**src/rtl/flag_update_ctrl.sv**
```systemverilog
// Sequencer between decoder, ALU and status-flag register: issues one ALU op,
// waits for completion (with timeout), commits masked ZCSO flags, evaluates branch conditions.
module flag_update_ctrl #(
    parameter int unsigned TIMEOUT = 16,
    parameter int unsigned CNT_W   = 8
) (
    input  logic       clk,
    input  logic       rst_n,
    input  logic       req_valid,
    input  logic [4:0] req_op,
    output logic       req_ready,
    output logic       alu_start,
    output logic [4:0] alu_op,
    input  logic       alu_done,
    input  logic       alu_z,
    input  logic       alu_c,
    input  logic       alu_s,
    input  logic       alu_o,
    output logic [3:0] zcso,
    output logic [3:0] flag_mask,
    output logic       flags_we,
    output logic       busy,
    output logic       timeout_err,
    input  logic [2:0] cond_sel,
    output logic       cond_true
);

    localparam int unsigned OP_W   = 5;
    localparam int unsigned FLAG_W = 4;

    localparam logic [CNT_W-1:0] CNT_LAST = CNT_W'(TIMEOUT - 1);

    typedef enum logic [1:0] {
        IDLE,
        ISSUE,
        WAIT,
        COMMIT
    } state_t;

    state_t             state;
    logic [CNT_W-1:0]   counter;
    logic [FLAG_W-1:0]  alu_flags;

    assign alu_flags = {alu_o, alu_s, alu_c, alu_z};

    // Per-opcode flag update mask, bit order {O,S,C,Z}
    function automatic logic [FLAG_W-1:0] mask_decode(input logic [OP_W-1:0] op);
        logic [FLAG_W-1:0] m;
        m = '0;
        case (op)
            5'b01000, 5'b01001:                     m = 4'b0111;
            5'b00000, 5'b00001, 5'b00011,
            5'b00100, 5'b00101, 5'b00110:           m = 4'b1111;
            5'b10001, 5'b10010:                     m = 4'b0101;
            default: begin
                if (op >= 5'b10100 && op <= 5'b11110) begin
                    m = 4'b0101;
                end
            end
        endcase
        return m;
    endfunction

    always_ff @(posedge clk) begin
        if (!rst_n) begin
            state       <= IDLE;
            counter     <= '0;
            zcso        <= '0;
            flag_mask   <= '0;
            alu_op      <= '0;
            alu_start   <= 1'b0;
            flags_we    <= 1'b0;
            busy        <= 1'b0;
            req_ready   <= 1'b1;
            timeout_err <= 1'b0;
        end else begin
            alu_start <= 1'b0;
            flags_we  <= 1'b0;
            case (state)
                IDLE: begin
                    if (req_valid) begin
                        alu_op      <= req_op;
                        flag_mask   <= mask_decode(req_op);
                        timeout_err <= 1'b0;
                        alu_start   <= 1'b1;
                        busy        <= 1'b1;
                        req_ready   <= 1'b0;
                        state       <= ISSUE;
                    end
                end
                ISSUE: begin
                    counter <= '0;
                    state   <= WAIT;
                end
                WAIT: begin
                    // A completion on the last allowed cycle beats the timeout
                    if (alu_done) begin
                        zcso     <= (zcso & ~flag_mask) | (alu_flags & flag_mask);
                        flags_we <= |flag_mask;
                        state    <= COMMIT;
                    end else if (counter == CNT_LAST) begin
                        timeout_err <= 1'b1;
                        busy        <= 1'b0;
                        req_ready   <= 1'b1;
                        state       <= IDLE;
                    end else begin
                        counter <= counter + CNT_W'(1);
                    end
                end
                COMMIT: begin
                    busy      <= 1'b0;
                    req_ready <= 1'b1;
                    state     <= IDLE;
                end
                default: begin
                    busy      <= 1'b0;
                    req_ready <= 1'b1;
                    state     <= IDLE;
                end
            endcase
        end
    end

    // Branch condition from committed flags, zcso = {O,S,C,Z}
    always_comb begin
        cond_true = 1'b0;
        case (cond_sel)
            3'd0:    cond_true = 1'b1;
            3'd1:    cond_true = zcso[0];
            3'd2:    cond_true = ~zcso[0];
            3'd3:    cond_true = zcso[1];
            3'd4:    cond_true = zcso[2];
            3'd5:    cond_true = zcso[3];
            3'd6:    cond_true = ~zcso[2] & ~zcso[0];
            3'd7:    cond_true = zcso[2] | zcso[0];
            default: cond_true = 1'b0;
        endcase
    end

endmodule

```
**config.mk**
```make
export PLATFORM = asap7
export DESIGN_NAME = flag_update_ctrl
export DESIGN_NICKNAME = d
export VERILOG_FILES = /design/src/rtl/flag_update_ctrl.sv
export SDC_FILE = /design/constraint.sdc
export NUM_CORES = 1
export LEC_CHECK = 0
export ABC_AREA = 1
export BUFFER_PORTS_ARGS = -buffer_cell BUFx2_ASAP7_75t_R
export CAP_MARGIN = 20
export CORE_MARGIN = 2.5
export CORE_UTILIZATION = 45
export CORNER = WC
export DETAILED_ROUTE_END_ITERATION = 7
export GPL_ROUTABILITY_DRIVEN = 0
export PLACE_DENSITY = 0.76
export SLEW_MARGIN = 20
export SYNTH_ARGS = -nofsm -noshare
export SYNTH_HDL_FRONTEND = slang
export SYNTH_SLANG_ARGS = --single-unit
```
**constraint.sdc**
```tcl
# times in ps, capacitances in fF
create_clock -name clk -period 300 [get_ports clk]
set_clock_uncertainty 5 [all_clocks]
set_input_delay 15 -clock clk [delete_from_list [all_inputs] [get_ports clk]]
set_output_delay 15 -clock clk [all_outputs]
set_load 0.5 [all_outputs]
```
After elaboration in Yosys (flattened, before gate mapping)
Index checks and enable logic that the tools add are counted.
{"block": "word_totals", "elab_cells": 85, "output_inout_bits": 19, "reg_bits": 28, "in_bits": 16}
{"block": "classes", "order_cmp": 2, "n_reduce_logical": 19, "bitwise": 8, "eq_ne": 25, "n_mux": 20, "n_addsub": 1}
{"op": "$mux W8", "n": 2}
{"op": "$pmux W8 S2", "n": 1}
{"op": "$eq A5 B3 Y1 const B", "n": 3}
{"op": "$eq A3 B3 Y1 const B", "n": 4}
{"op": "$pmux W4 S3", "n": 1}
{"op": "$eq A5 B4 Y1 const B", "n": 2}
{"op": "$eq A5 B5 Y1 const B", "n": 2}
{"op": "$add A8 B1 Y8 const B", "n": 1}
{"op": "$and A4 B4 Y4", "n": 2}
{"op": "$eq A8 B4 Y1 const B", "n": 1}
{"op": "$ne A2 B2 Y1 const B", "n": 4}
{"op": "$pmux W1 S8", "n": 1}
{"op": "$pmux W2 S4", "n": 1}
{"op": "$reduce_and A2 Y1", "n": 4}
{"op": "$reduce_and A4 Y1", "n": 2}
{"op": "$mux W1", "n": 7}
{"op": "$eq A3 B2 Y1 const B", "n": 2}
{"op": "$mux W2", "n": 3}
{"op": "$pmux W1 S3", "n": 2}
{"op": "$reduce_and A3 Y1", "n": 2}
{"op": "$reduce_or A6 Y1", "n": 1}
{"op": "$eq A5 B1 Y1 const B", "n": 1}
{"op": "$eq A5 B2 Y1 const B", "n": 1}
{"op": "$ge A5 B5 Y1 const B", "n": 1}
{"op": "other kinds (20)", "n": 24}

Longest topological paths before layout
Gate-level depths: netlist of the first run.
{"block": "logic_depth", "word_depth": 4, "depth_mapped": 9, "ltp_nobuf": 8}

Worst setup path before layout of the first run
Ideal clock, no wire load.
{"block": "synth_timing", "kind": "register -> register", "from": "register state[1]", "to": "register counter[0]", "synth_period_minus_slack_ps": 347.7, "t_required_ps": 265.0, "setup_time_ps": 30.0, "stages_incl_launch_ff": 7, "n_path_buf": 0, "arrival_ps": 312.7, "setup_slack_ps": -47.7, "cell_sequence": "DFFHQNx1 -> INVx4 -> NAND2x2 -> AOI21x1 -> AOI21x1 -> NOR2x1 -> NOR2x1"}
{"block": "synth_via", "elab_chain_cells": 3, "elab_cells_between_ends": 7, "cone_classes": "eq/ne: 4; mux: 1; reduce/logical: 2"}
{"element": "from (decl)", "line": "40", "text": "state_t state;"}
{"element": "from (signal assigned)", "line": "66", "text": "state <= IDLE;"}
{"element": "from (signal assigned)", "line": "88", "text": "state <= ISSUE;"}
{"element": "from (signal assigned)", "line": "93", "text": "state <= WAIT;"}
{"element": "$eq A2 B2 Y1 / $eq A2 B1 Y1 (equally long branches)", "line": "79", "text": "case (state)"}
{"element": "$ne A2 B2 Y1 (no source line) / $reduce_bool A2 Y1 (equally long branches)"}
{"element": "$reduce_and A3 Y1 (no source line)"}
{"element": "to (signal assigned)", "line": "107", "text": "counter <= counter + CNT_W'(1);"}
{"element": "to (decl)", "line": "41", "text": "logic [CNT_W-1:0] counter;"}
Several ways; a longest one is shown, not always the timed one.
A chain may end at the register's enable or synchronous reset.

Worst setup path after layout of the first run
{"block": "layout_timing", "from": "register zcso[2]", "to": "output port cond_true"}
{"block": "layout_via", "elab_chain_cells": 3, "elab_cells_between_ends": 4, "cone_classes": "mux: 1; bitwise: 3"}
{"element": "from (decl)", "line": "19", "text": "output logic [3:0] zcso,"}
{"element": "from (signal assigned)", "line": "98", "text": "zcso <= (zcso & ~flag_mask) | (alu_flags & flag_mask);"}
{"element": "$not A1 Y1", "line": "134", "text": "3'd6: cond_true = ~zcso[2] & ~zcso[0];"}
{"element": "$and A1 B1 Y1", "line": "134"}
{"element": "$pmux W1 S8 *", "line": "127", "text": "case (cond_sel)"}
{"element": "to (decl)", "line": "25", "text": "output logic cond_true"}
Every way passes the cells marked *; elsewhere a longest branch is shown, timed or not.

==> impl_results.md, run 1 <==
* Post-DRT Antenna Nets at 0
* Setup TNS Final at -751 ps
* PwrDens at 8050 nW/µm²
* CORE AREA at 48.1 µm²
* Syn_nets at 210
* CP Data Required Time at 280 ps
* Finish-stage setup viols at 28
* Core Rows at 25
* Total CTS buffers at 3
* Htree depth at 1
* Die width at 12.2 µm
* Worst Setup Slack, final at -54.7 ps
* Flop and latch count out of synthesis at 27
* Final hold vios at 1
* CTS tree: done
* CTS Buffer Depth at 2
* RSZ-0062 raised after global routing: yes
* Worst vdd ir at 2.52 mV
* Worst skew pair latency at 84 ps
* M3 Wirelength at 248 µm
* Layout Nets at 309
* CP top delay family: flip-flops
* Slowest cell on crit path: DFFHQNx1
* Setup crit start kind: flip-flop
* Finished Core Util at 0.716
* Commonest non-fill, non-tap cell in the layout: BUFx2
* Area share of the largest cell type after synthesis at 0.338
* Fmax at 2820 MHz
* Status: finished with violations
* CTS sink cnt at 27
* Share of layout cells above drive strength 1 at 0.527
* WL final at 516 µm
* Antenna cells at 0
* Largest net degree at the start of global routing at 18
* Vias in the first global route at 1910
* Warnings from Yosys at 1
* I/O Pins at 35
* DR vias/cell at 5.64
* Dominant cells by area after synthesis: DFFHQNx1 (34%), AOI21x1 (8.0%), NOR2x1 (7.1%)
* Leakage at 0.470 µW
* Minimum hold slack at -1.09 ps
* Slew headroom at 0.728
* Post-synth ARST share at 0
* Max cap viols at 0
* Design Power at 277 µW
* Most frequent cells in the layout: BUFx2 (78), INVx1 (31), DFFHQNx1 (27)
* Post-Syn Instances at 194
* Crit-path cells: XOR2x2 > AOI221x1 > AO21x1 > BUFx3
* Critical path buffers and inverters at 1
* DRC Markers at 0
* Detailed placer's ending HPWL at 393 µm
* Worst hold path type: input port to flip-flop
* Root Driver: BUFx2
* First-pass GRT wire length at 833 µm
* Worst setup EP type: primary output
* GR Util All Layers at 0.0416
* Full die area at 149 µm²
* Area Growth Syn to Fin at 47.8%
* Crit-path max FO at 3
* # port buffers at 34
* Mean routed wirelength per cell at 1.51 µm
* Global route overflow at 0
* Max Slew Vio Count at 0
* Least-Margin Pin Slew at 87.1 ps
* Most used DFF post-synth: DFFHQNx1
* Mapped Area at 23.3 µm²
* Synth area leader: DFFHQNx1
* Die H at 12.2 µm
* WP data arrival at 335 ps
* M4 WL at 47 µm
* Failing checks: hold timing, setup timing
* Initial DRC count at 20
* Post-synthesis sequential area ratio at 0.338
* Drt first pass iters at 2
* Syn_area_per_cell at 0.120 µm²
* CP max stage delay at 109 ps
* Fin crit share at 1.18
* Min Tclk post-route at 355 ps
* Initial core utilization at 0.484
* Clock-pin slew on the worst setup and hold paths at 87 ps
* Setup Crit Path Kind: flip-flop to primary output
* Synth cell types at 30
* M2 Wirelength at 190 µm
* Vias at 1928
## report_power, final
part	leakage (µW)	internal, µW	switching (µW)
clock network	0.00495	10.4	28.6
logic	0.393	72.6	65.4
registers	0.0714	96.2	3.64
total	0.470	179	97.7
## worst register-to-register path: cells and delay by family, from the launching register on
family	cells	stage delay, ps
AOI/OAI and AO/OA	3	71
buffers and inverters	3	105
and+or+nand+nor	2	36
DFF	1	98
## kinds of logic (layout without fill, tap and decap cells)
family / count (synthesis) / in the layout / synth area share
AO/OA/AOI/OAI: 52 / 52 / 0.253
XOR/XNOR: 3 / 3 / 0.0207
buffers and inverters: 43 / 141 / 0.103
flip-flops: 27 / 27 / 0.338
AND/OR/NAND/NOR: 69 / 69 / 0.285
## synthesized netlist by cell type, types with 2 or more instances
cell,n
AND2x2,10
NAND3x1,2
AOI21x1,16
INVx1,33
NOR2x2,2
OA21x2,11
NAND2x1,16
INVx4,2
DFFHQNx1,27
OR3x1,5
XNOR2x2,2
NOR3x1,2
OAI21x1,13
BUFx2,5
AND3x1,8
AO21x1,7
NOR2x1,19
NAND2x2,2
## per-layer routing
metal  vias up  share of wire  GRT usage
M7           -              0          0
M6           0              0          0
M5           0          0.058     0.0171
M4          22          0.091     0.0141
M3          82           0.48     0.0861
M2        1012           0.37     0.0837
M1         812              -          -
## final timing paths
path	from	to	slack [ps]	depth (start not counted)
worst min register to register	timeout_err	timeout_err	87	3
worst min-delay path	req_valid	state[0]	-1	5
worst max register to register	state[0]	counter[3]	-41	8
worst max-delay path	zcso[2]	cond_true	-55	4
## per-stage QoR
| step | instances | instance area, µm² | setup slack (ps) |
|---|---|---|---|
| 2_1_floorplan | 194 | 23.5 | -47.4 |
| 3_3_place_gp | 303 | 29.5 | -25.0 |
| 3_5_place_dp | 303 | 29.5 | -33.4 |
| 4_1_cts | 337 | 33.1 | -50.5 |
| 5_1_grt | 342 | 34.4 | -68.8 |
| 6_report | 342 | 34.4 | -54.7 |
## state kept, by name (all words and copies together) (netlist names)
| name | count |
|---|---|
| flag_mask | 3 |
| alu_op | 5 |
| alu_start | 1 |
| req_ready | 1 |
| timeout_err | 1 |
| zcso | 4 |
| flags_we | 1 |
| state | 2 |
| counter | 8 |
| busy | 1 |
## cell type report
| type | instances | area, µm² |
|---|---|---|
| Sequential cell | 27 | 7.87 |
| Clock buffer | 3 | 0.219 |
| Inverter | 36 | 1.76 |
| Fill cell | 211 | 13.7 |
| Tap cell | 50 | 1.46 |
| Clock inverter | 1 | 0.117 |
| Multi-Input combinational cell | 124 | 14.1 |
| Timing Repair Buffer | 101 | 8.91 |
## repair_timing
action / 4_1_cts / 5_1_grt
setup buffers: 10 / 5
cloned: 0 / 0
pin swaps: 17 / 17
endpoints found under the hold margin: 17 / 0
gates resized for setup: 19 / 19
hold buffers: 20 / 0
setup endpoints to repair: 19 / 30
Note: power is estimated with default switching activity, not from simulation.
==> run 2, diff against run 1 <==
- PLACE_DENSITY: 0.76 -> 0.73
- clock period: 300 -> 370 ps (I/O delays scaled with it)
==> impl_results.md, run 2 (same netlist as run 1, synthesis figures left out) <==
* Root Driver: BUFx2
* Initial core utilization at 0.484
* Final-layout fill cell count at 273
* First-pass GRT wire length at 779 µm
* I/O Pins at 35
* Top cell by count, worst path: NAND2x1
* Finish-stage setup viols at 0
* Mean routed wirelength per cell at 1.52 µm
* Largest net degree at the start of global routing at 17
* WP data arrival at 409 ps
* Slowest cell on crit path: DFFHQNx1
* Min Tclk post-route at 358 ps
* # port buffers at 34
* Max Slew Vio Count at 0
* R2R depth at 8
* Area after DPL at 27.3 µm²
* PwrDens at 6530 nW/µm²
* Crit-path max FO at 5
* Max cap viols at 0
* Worst setup EP type: flip-flop
* Detailed placer's ending HPWL at 372 µm
* Global route overflow at 0
* Slew headroom at 0.696
* Sequential cell area at 7.87 µm²
* CORE AREA at 48.1 µm²
* Worst hold path type: input port to flip-flop
* Die H at 12.2 µm
* Fmax at 2800 MHz
* Full die area at 149 µm²
* Core Rows at 25
* Worst vdd ir at 1.97 mV
* Worst skew pair latency at 78 ps
* Clock-pin slew on the worst setup and hold paths at 75 ps
* Die width at 12.2 µm
* Sequential cell fraction of total power at 0.429
* Clock network power share at 0.190
* Status: finished, final reports clean
* CTS sink cnt at 27
* DR vias/cell at 5.70
* Fin crit share at 0.966
* Largest registers: counter (8), alu_op (5), zcso (4)
* Least-Margin Pin Slew at 97.3 ps
* Vias in the first global route at 1684
* Crit-path cells: INVx2 > NOR2x2 > NAND2x2 > NAND2x1 > INVx1 > NAND2x1 > OAI21x1 > AOI21x1
* Combinational power share at 0.381
* Commonest non-fill, non-tap cell in the layout: BUFx2
* Area Growth Syn to Fin at 26.7%
* P_int at 126 µW
* CP max stage delay at 130 ps
* Leakage at 0.363 µW
* Share of layout cells above drive strength 1 at 0.407
* Initial DRC count at 9
* Sw Ratio at 0.342
* Setup crit start kind: flip-flop
* Total CTS buffers at 3
* Reg with most FFs: counter
* Htree depth at 1
* Flip-flop count of the largest register, all copies and words added at 8
* Switching Power at 65.8 µW
* Vias at 1756
* Multi-input logic area at 13.0 µm²
* Antenna cells at 0
* Setup Crit Path Kind: flip-flop to flip-flop
* Drt first pass iters at 2
* GR Util All Layers at 0.0394
* Post-DRT Antenna Nets at 0
* CTS tree: done
* CP Data Required Time at 422 ps
* Final instance area at 29.5 µm²
* Most frequent cells in the layout: BUFx2 (67), INVx1 (33), DFFHQNx1 (27)
* CTS Buffer Depth at 2
* Final hold vios at 0
* Worst hold stages at 4
* WL final at 469 µm
* Finished Core Util at 0.614
* Layout Nets at 275
* DRC Markers at 0
## run 2: cell count changes in the layout (fill, tap and decap cells not counted), moves of 4 or more
cell / before / now
NOR2x2: 6 / 2
BUFx2: 78 / 67
BUFx6f: 14 / 2
NOR2x1: 15 / 19
NAND2x2: 10 / 2
NAND2x1: 8 / 16
BUFx3: 10 / 1
## run 2: final timing paths
check | startpoint | to | slack, ps
max reg2reg | state[0] | busy | 12
min reg2reg | busy | busy | 88
min | alu_done | timeout_err | 5
max | state[0] | busy | 12
## run 2: cell type report
cell class	count	area share
sequential	27	0.267
timing repair buffer	67	0.171
multi-input combinational	124	0.442
inverter	36	0.0568
clock buffer	4	0.0143
tap	50	0.0494
## run 2: metrics by stage
stage	hold slack (ps)	setup slack (ps)	setup TNS, ps	instances	total power [µW]
after floorplan	30.6	22.3	0	194	138
after global placement	62.3	7.36	0	281	151
after detailed placement	62.4	5.98	0	281	151
after CTS	1.82	0.568	0	302	190
after global routing	1.10	-0.996	-1.38	308	200
final	4.91	12.4	0	308	193
## run 2: repair_timing
item	in CTS	in global routing
setup endpoints to repair	1	12
pin swaps	1	2
endpoints found under the hold margin	17	0
gates cloned	0	0
hold buffers	16	0
setup buffers	1	6
resized for setup	0	1
## run 2: critical path: cells and delay by family (launching register included)
| family | cells | cell delay, ps |
|---|---|---|
| buf+inv | 2 | 52 |
| simple gates | 4 | 107 |
| flops | 1 | 130 |
| compound gates | 2 | 40 |
## run 2: routing by layer
metal | vias to the layer above | GRT usage | wire (µm)
M7 | - | 0 | 0
M6 | 0 | 0 | 0
M5 | 0 | 0.0133 | 21
M4 | 21 | 0.0184 | 44
M3 | 72 | 0.0738 | 212
M2 | 918 | 0.0860 | 190
M1 | 745 | - | -
## run 2: power groups by stage
stage / clock, µW / combinational (µW) / sequential [µW]
after floorplan: 0 / 53.5 / 84.9
after CTS: 37.1 / 70.4 / 82.7
after global routing: 38.6 / 77.8 / 83.1
after global placement: 0 / 65.7 / 85.5
final: 36.5 / 73.5 / 82.6
after detailed placement: 0 / 65.8 / 85.5
==> run 3, diff against run 2 <==
- CAP_MARGIN: 20 -> 25
- CORE_MARGIN: 2.5 -> 3
- CORE_UTILIZATION: 45 -> 47
- PLACE_DENSITY: 0.73 -> 0.76
==> impl_results.md, run 3 (same netlist as run 1, synthesis figures left out) <==
* Critical path buffers and inverters at 2
* First-pass GRT wire length at 755 µm
* RSZ-0062 raised after global routing: no
* Total CTS buffers at 3
* R2R depth at 8
* Finished Core Util at 0.637
* WL final at 480 µm
* Multi-input logic area at 13.0 µm²
* Worst hold stages at 3
* CTS tree: done
* Max cap viols at 0
* Full die area at 170 µm²
* Crit-path cells: INVx2 > NOR2x2 > NAND2x2 > NAND2x1 > INVx1 > NAND2x1 > OAI21x1 > AOI21x1
* R2r startpoint: state[0]
* Crit-path max FO at 5
* Setup crit start kind: flip-flop
* Mean routed wirelength per cell at 1.55 µm
* CTS Buffer Depth at 2
* Fmax at 2780 MHz
* Critical hold path startpoint: req_op[1]
* PwrDens at 6890 nW/µm²
* Setup TNS Final at 0 ps
* Commonest non-fill, non-tap cell in the layout: BUFx2
* WP data arrival at 411 ps
* Vias in the first global route at 1612
* I/O Pins at 35
* Largest registers: counter (8), alu_op (5), zcso (4)
* Antenna cells at 0
* Slew headroom at 0.733
* Clock-pin slew on the worst setup and hold paths at 78 ps
* Core Rows at 25
* # port buffers at 34
* DR vias/cell at 5.59
* Global route overflow at 0
* Worst setup EP type: flip-flop
* Initial core utilization at 0.496
* CTS sink cnt at 27
* Finish-stage setup viols at 0
* Sequential cell area at 7.87 µm²
* Worst hold path type: input port to flip-flop
* Min Tclk post-route at 360 ps
* Most frequent cells in the layout: BUFx2 (68), INVx1 (33), DFFHQNx1 (27)
* Area Growth Syn to Fin at 28.6%
* Reg with most FFs: counter
* Least-Margin Pin Slew at 85.6 ps
* Layout Nets at 277
* Slowest cell on crit path: DFFHQNx1
* R2r setup slk at 10 ps
* M2 Wirelength at 179 µm
* DRC Markers at 0
* PostCTS Resize Cnt at 0
* Worst vdd ir at 1.75 mV
* Die H at 13.0 µm
* Initial DRC count at 13
* Die width at 13.0 µm
* Status: finished, final reports clean
* Max Slew Vio Count at 0
* M3 Wirelength at 213 µm
* Root Driver: BUFx2
* CP Data Required Time at 422 ps
* Fin crit share at 0.972
* GR Util All Layers at 0.0350
* CP top delay family: flip-flops
* CP max stage delay at 124 ps
* Worst skew pair latency at 79 ps
* Flip-flop count of the largest register, all copies and words added at 8
* CORE AREA at 47.0 µm²
* Htree depth at 1
* Largest net degree at the start of global routing at 17
* Share of layout cells above drive strength 1 at 0.408
* M4 WL at 56 µm
* WHS Endpoint: alu_op[1]
* Vias at 1732
* Detailed placer's ending HPWL at 390 µm
* Leakage at 0.369 µW
* Final hold vios at 0
* Worst r2r dst: timeout_err
* Top cell by count, worst path: NAND2x1
* Setup Crit Path Kind: flip-flop to flip-flop
* Post-DRT Antenna Nets at 0
* Final-layout fill cell count at 267
* Drt first pass iters at 2
## run 3: how the worst max path moves through the flow
stage,startpoint,slack [ps],cells past startpoint,endpoint
floorplan,state[1],22,6,counter[0]
global placement,counter[1],15,6,counter[0]
detailed placement,counter[1],13,6,counter[0]
CTS,state[0],0.1,6,counter[3]
global route,state[0],0.04,8,timeout_err
finish,state[0],10,8,timeout_err
## run 3: cell type report
type | instances | area share
clock buffer | 4 | 0.0219
inverter | 36 | 0.0560
multi-input combinational | 124 | 0.435
sequential | 27 | 0.263
tap | 50 | 0.0487
timing repair buffer | 69 | 0.176
## run 3: layer usage
layer,track usage,vias up,share of wire
M1,-,749,-
M2,0.0730,893,0.37
M3,0.0644,69,0.44
M4,0.0152,21,0.12
M5,0.0183,0,0.065
M6,0,0,0
M7,0,-,0
## run 3: what timing repair did
action / 4_1_cts / 5_1_grt
setup buffers: 0 / 5
endpoints found under the setup margin: 0 / 10
endpoints found under the hold margin: 17 / 0
hold buffers: 20 / 0
## run 3: report_power, final
part	switching (µW)	internal, µW
combinational	40.3	33.9
clock	21.7	27.9
sequential	4.39	77.9
## run 3: worst min-delay path: stages
cell and delay [ps]:
BUFx2 23, BUFx2 34, OA211x2 49
## run 3: stage by stage
stage	instance area (µm²)	power, µW	hold slack, ps	setup WS [ps]	std cells
6_report	30.0	206	6.21	10.5	310
5_1_grt	30.0	214	0.556	0.0364	310
4_1_cts	29.4	202	4.43	0.103	305
3_5_place_dp	27.3	152	59.8	12.7	281
3_3_place_gp	27.3	152	59.6	15.3	281
2_1_floorplan	23.3	138	30.6	22.3	194
